$ cat src/rtl/instr_fetch_unit.sv
// ---------------------------------------------------------------------------
// instr_fetch_unit
//   Owns the program counter and drives a word-aligned byte address to a
//   combinational instruction memory. The returned word is captured, together
//   with its address, into a small prefetch FIFO. Decode takes entries from
//   the FIFO head through a valid/ready handshake. Execute can redirect the
//   fetch stream. A misaligned redirect halts the unit and sets a sticky error
//   that only rst clears.
//
// Ports
//   clk          : single clock, rising edge
//   rst          : synchronous active-high reset
//   ImAddr_o     : byte address to instruction memory (the PC)
//   ImInstr_i    : instruction word for ImAddr_o, returned in the same cycle
//   Redirect_i   : redirect request from execute
//   RedirectPc_i : redirect target byte address
//   Instr_o      : instruction at FIFO head (0 while empty)
//   Pc_o         : byte address of Instr_o (0 while empty)
//   Valid_o      : FIFO head valid
//   Ready_i      : decode accepts the head this cycle
//   Err_o        : sticky misaligned-redirect flag
// ---------------------------------------------------------------------------
module instr_fetch_unit #(
  parameter logic [31:0] RESET_PC = 32'h0000_3000,
  parameter int unsigned DEPTH    = 2
) (
  input  logic        clk,
  input  logic        rst,
  output logic [31:0] ImAddr_o,
  input  logic [31:0] ImInstr_i,
  input  logic        Redirect_i,
  input  logic [31:0] RedirectPc_i,
  output logic [31:0] Instr_o,
  output logic [31:0] Pc_o,
  output logic        Valid_o,
  input  logic        Ready_i,
  output logic        Err_o
);

  localparam int unsigned PTR_W = (DEPTH > 1) ? $clog2(DEPTH) : 1;
  localparam int unsigned CNT_W = $clog2(DEPTH + 1);
  localparam logic [CNT_W-1:0] CNT_FULL = CNT_W'(DEPTH);

  localparam logic [0:0] ST_RUN  = 1'b0;
  localparam logic [0:0] ST_HALT = 1'b1;

  logic [0:0]       state_q, state_d;
  logic [31:0]      pc_q, pc_d;
  logic             err_q, err_d;
  logic [CNT_W-1:0] count_q, count_d;
  logic [PTR_W-1:0] rd_ptr_q, rd_ptr_d;
  logic [PTR_W-1:0] wr_ptr_q, wr_ptr_d;
  logic [31:0]      fifo_pc_q    [DEPTH];
  logic [31:0]      fifo_instr_q [DEPTH];

  logic run_s, redirect_s, misaligned_s, pop_s, push_s;

  // Qualify redirect, pop and push for the current cycle.
  always_comb begin
    case (state_q)
      ST_RUN:  run_s = 1'b1;
      ST_HALT: run_s = 1'b0;
      default: run_s = 1'b0;
    endcase
    redirect_s   = run_s && Redirect_i;
    misaligned_s = redirect_s && (RedirectPc_i[1:0] != 2'b00);
    // A redirect discards any concurrent pop: the flushed head is not accepted.
    pop_s        = Valid_o && Ready_i && !redirect_s;
    // A full FIFO can still take a word when the head leaves in the same cycle.
    push_s       = run_s && !redirect_s && ((count_q != CNT_FULL) || pop_s);
  end

  // Next-state computation for PC, FIFO control, error flag and state.
  always_comb begin
    state_d  = state_q;
    pc_d     = pc_q;
    err_d    = err_q;
    count_d  = count_q;
    rd_ptr_d = rd_ptr_q;
    wr_ptr_d = wr_ptr_q;
    if (redirect_s) begin
      count_d  = '0;
      rd_ptr_d = '0;
      wr_ptr_d = '0;
      if (misaligned_s) begin
        // PC is left untouched so ImAddr_o keeps its last value while halted.
        err_d   = 1'b1;
        state_d = ST_HALT;
      end else begin
        pc_d = RedirectPc_i;
      end
    end else begin
      if (push_s) begin
        pc_d     = pc_q + 32'd4;
        wr_ptr_d = wr_ptr_q + PTR_W'(1);
      end else begin
        pc_d     = pc_q;
        wr_ptr_d = wr_ptr_q;
      end
      if (pop_s) begin
        rd_ptr_d = rd_ptr_q + PTR_W'(1);
      end else begin
        rd_ptr_d = rd_ptr_q;
      end
      count_d = count_q + CNT_W'(push_s) - CNT_W'(pop_s);
    end
  end

  // Control registers with synchronous reset.
  always_ff @(posedge clk) begin
    if (rst) begin
      state_q  <= ST_RUN;
      pc_q     <= RESET_PC;
      err_q    <= 1'b0;
      count_q  <= '0;
      rd_ptr_q <= '0;
      wr_ptr_q <= '0;
    end else begin
      state_q  <= state_d;
      pc_q     <= pc_d;
      err_q    <= err_d;
      count_q  <= count_d;
      rd_ptr_q <= rd_ptr_d;
      wr_ptr_q <= wr_ptr_d;
    end
  end

  // Prefetch storage: each entry holds the fetch address and its word.
  always_ff @(posedge clk) begin
    if (rst) begin
      for (int i = 0; i < DEPTH; i++) begin
        fifo_pc_q[i]    <= 32'h0000_0000;
        fifo_instr_q[i] <= 32'h0000_0000;
      end
    end else if (push_s) begin
      fifo_pc_q[wr_ptr_q]    <= pc_q;
      fifo_instr_q[wr_ptr_q] <= ImInstr_i;
    end else begin
      fifo_pc_q[wr_ptr_q]    <= fifo_pc_q[wr_ptr_q];
      fifo_instr_q[wr_ptr_q] <= fifo_instr_q[wr_ptr_q];
    end
  end

  // Outputs come from registered state only; head contents are masked to 0
  // while empty so stale entries never show.
  assign ImAddr_o = pc_q;
  assign Valid_o  = (count_q != '0);
  assign Err_o    = err_q;
  assign Pc_o     = Valid_o ? fifo_pc_q[rd_ptr_q]    : 32'h0000_0000;
  assign Instr_o  = Valid_o ? fifo_instr_q[rd_ptr_q] : 32'h0000_0000;

endmodule

$ cat config.mk
export PLATFORM = ihp-sg13g2
export DESIGN_NAME = instr_fetch_unit
export DESIGN_NICKNAME = d
export VERILOG_FILES = /design/src/rtl/instr_fetch_unit.sv
export SDC_FILE = /design/constraint.sdc
export NUM_CORES = 1
export LEC_CHECK = 0
export BUFFER_PORTS_ARGS = -buffer_cell sg13g2_buf_2
export CAP_MARGIN = 10
export CORE_MARGIN = 20
export CORE_UTILIZATION = 51
export CTS_BUF_LIST = sg13g2_buf_16
export CTS_CLUSTER_DIAMETER = 200
export DETAILED_ROUTE_END_ITERATION = 7
export PLACE_DENSITY_LB_ADDON = 0.05
export REMOVE_ABC_BUFFERS = 1
export SETUP_SLACK_MARGIN = 0.05
export SLEW_MARGIN = 20
export SYNTH_ARGS = -nofsm -noshare
export SYNTH_HDL_FRONTEND = slang
export SYNTH_SLANG_ARGS = --single-unit
$ cat constraint.sdc
create_clock -name clk -period 1.22 [get_ports clk]
set_input_delay 0.122 -clock clk [delete_from_list [all_inputs] [get_ports clk]]
set_output_delay 0.122 -clock clk [all_outputs]
set_load 0.005 [all_outputs]
==> qor.yml <==
status: "finished with violations"
violations: "max-fanout violations, negative setup slack"
netlist_instances: 1016
syn2layout_area_growth_pct: 53.3
whs_endpoint: "fifo_instr_q[0][9]"
gp_congestion: 0.537
initial_utilization: 0.527
grt_usage: 0.108
drv_cap: 0
worstPathRequired_ns: 1.39
die_y_um: 215
first_pass_iters: 5
end_kind: "register"
diodes: 0
routed-via-count: 8433
cts_tree: "done"
fp-row-count: 45
io_buffers: 165
grt_max_degree: 17
rrSetupSlack_ns: -0.03
cp-start-kind: "register"
wl_mm: 40.1
hold_depth: 3
core_area_sq_mm: 0.0297
first_iter_violations: 500
r2r-end: "ImAddr_o[31]"
synth_top_area_frac: 0.520
grt-ovfl-total: 0
drv_fanout: 1
nets: 1614
reg2reg_from: "ImAddr_o[7]"
syn_area_sq_mm: 0.0157
grt_pass1_vias: 8693
yosysMostFrequentCell: "dfrbpq_1"
synth_area_leaders: "dfrbpq_1, nand2_1, a22oi_1"
rsz0062_at_grt: "true"
fin_crit_ns: 1.25
syn_avg_cell_area_sq_um: 15.4
period_share: 1.02
grt_pass1_wl_mm: 58.2
ant_nets: 0
synth_seq_cells: 166
clock-sinks: 166
fin_tns_setup_ns: -0.0961
fin_total_pwr_mw: 17.2
yosysWarnings: 1
num_io_pins: 166
n_tap_cell: 0
slew_viol_final: 0
place_hpwl_mm: 28.1
die_x_um: 215
rr_worst_depth: 6
path_class: "register to register"
synth_commonest_cells: "dfrbpq_1, inv_1, nand2_1, a21oi_1, o21ai_1"
htreeDepth: 5
clock_latency_ns: 0.29
synth_cell_type_count: 38
clk_path_buf_depth: 3
clk_pin_slew_ns: 0.02
cp_max_fo: 5
p_per_area_mw_per_mm2: 717
detail_route.wl_per_cell_um: 25.9
fill_cells: 1126
ys.flop_type: "dfrbpq_1"
finClkSkew_ns: 0.00429
worst_pin_slew_ns: 0.246
dieArea_sq_mm: 0.0463
root_buffer: "buf_16"
hold_path.class: "primary input to register"
hold_viol: 0
synth.largest_area_cell: "dfrbpq_1"
slew_headroom: 0.902
ir_worst_vdd_mv: 19.5
setup_violations: 9
drc_errors: 0
layout_setup_ws_ns: -0.0301
hp-start: "ImInstr_i[9]"
routed_via_density: 5.44
cts-buffers-inserted: 49
antenna_found_initial: 0
cp.arrival_ns: 1.42
timing.fmax_ghz: 0.800
ys_seq_area_frac: 0.520
p_leak_nw: 599
drive_gt1_frac: 0.272
[cell type report]
type | instances | area (sq um) | share of cell area
Clock inverter | 6 | 32.7 | 0.00136
Tie cell | 166 | 1200 | 0.0502
Multi-Input combinational cell | 619 | 6150 | 0.256
Inverter | 136 | 753 | 0.0314
Sequential cell | 166 | 8140 | 0.339
Timing Repair Buffer | 408 | 5490 | 0.229
Clock buffer | 49 | 2220 | 0.0926
[power by group]
| part | internal, mW | total, mW | switching, mW |
|---|---|---|---|
| Combinational | 0.760 | 1.51 | 0.747 |
| Sequential | 7.64 | 7.72 | 0.0776 |
| Clock | 5.83 | 7.98 | 2.15 |
| Total | 14.2 | 17.2 | 2.98 |
[registers in the layout, summed over array words and instances, names as in the netlist, named ones only]
name / count
fifo_pc_q: 64
count_q: 2
wr_ptr_q: 1
ImAddr_o: 32
fifo_instr_q: 64
Err_o: 1
rd_ptr_q: 1
[worst max-delay path by stage]
stage	from	slack, ns	endpoint	cells past startpoint
detailed placement	count_q[0]	-0.04	fifo_instr_q[1][23]	7
global placement	count_q[0]	-0.03	fifo_instr_q[1][12]	7
finish	ImAddr_o[7]	-0.03	ImAddr_o[31]	6
global route	ImAddr_o[10]	-0.08	ImAddr_o[17]	6
floorplan	Err_o	-1.65	fifo_instr_q[1][0]	5
CTS	Err_o	0.006	fifo_instr_q[0][2]	7
[worst max-delay path: stages (launching register included)]
cell	delay, ns
dfrbpq_1	0.19
and4_1	0.23
and4_2	0.25
buf_8	0.10
and4_1	0.19
and3_1	0.13
o21ai_1	0.05
[placed cells by master (no fill, tap or decap), types with 4 or more instances in the layout]
cell,instances
nand4_1,14
a221oi_1,10
nand2_1,129
a21oi_2,60
nor3_1,7
mux2_1,5
a21o_1,7
tiehi,166
dfrbpq_1,163
nor3_2,4
nor2_2,4
a22oi_1,82
and4_1,7
a21oi_1,32
dlygate4sd3_1,19
and2_1,17
buf_2,201
or2_1,7
buf_1,105
nand2b_1,71
inv_1,141
nand3_1,16
buf_8,38
nor2_1,29
buf_4,11
o21ai_1,89
nand2_2,6
buf_16,83
[routing by layer]
metal   share of wire  track usage  wire [um]  vias up
Metal1              -            -          -     4411
Metal2           0.53        0.262      21100     3803
Metal3           0.44        0.178      17700      215
Metal4          0.033      0.00231       1310        4
Metal5        0.00045            0         18        -
[stage by stage]
stage	cells	setup slack, ns	util	hold WS [ns]	instance area, sq um
final	1550	-0.0301	0.807	0.0246	24000
after global routing	1550	-0.0822	0.807	0.00223	24000
after CTS	1515	0.00602	0.748	0.000101	22200
after detailed placement	1421	-0.0420	0.637	0.277	18900
after global placement	1421	-0.0274	0.637	0.271	18900
after floorplan	1087	-1.65	-	0.172	15800
[kinds of logic (layout without fill, tap and decap cells)]
| group | count (synthesis) | after routing | synth area share |
|---|---|---|---|
| xor+xnor | 2 | 2 | 0.00186 |
| mux | 6 | 6 | 0.00707 |
| buf+inv | 230 | 599 | 0.112 |
| other cells | 1 | 166 | 0.000464 |
| flops | 166 | 166 | 0.520 |
| simple gates | 330 | 330 | 0.181 |
| compound gates | 281 | 281 | 0.178 |
[timing repair]
action	in CTS	in global routing
pin swaps	19	114
gates cloned	0	0
setup endpoints to repair	182	210
gates resized for setup	85	174
hold buffers	19	0
hold endpoints to repair	25	0
setup buffers	20	36
Note: power is estimated with default switching activity, not from simulation.
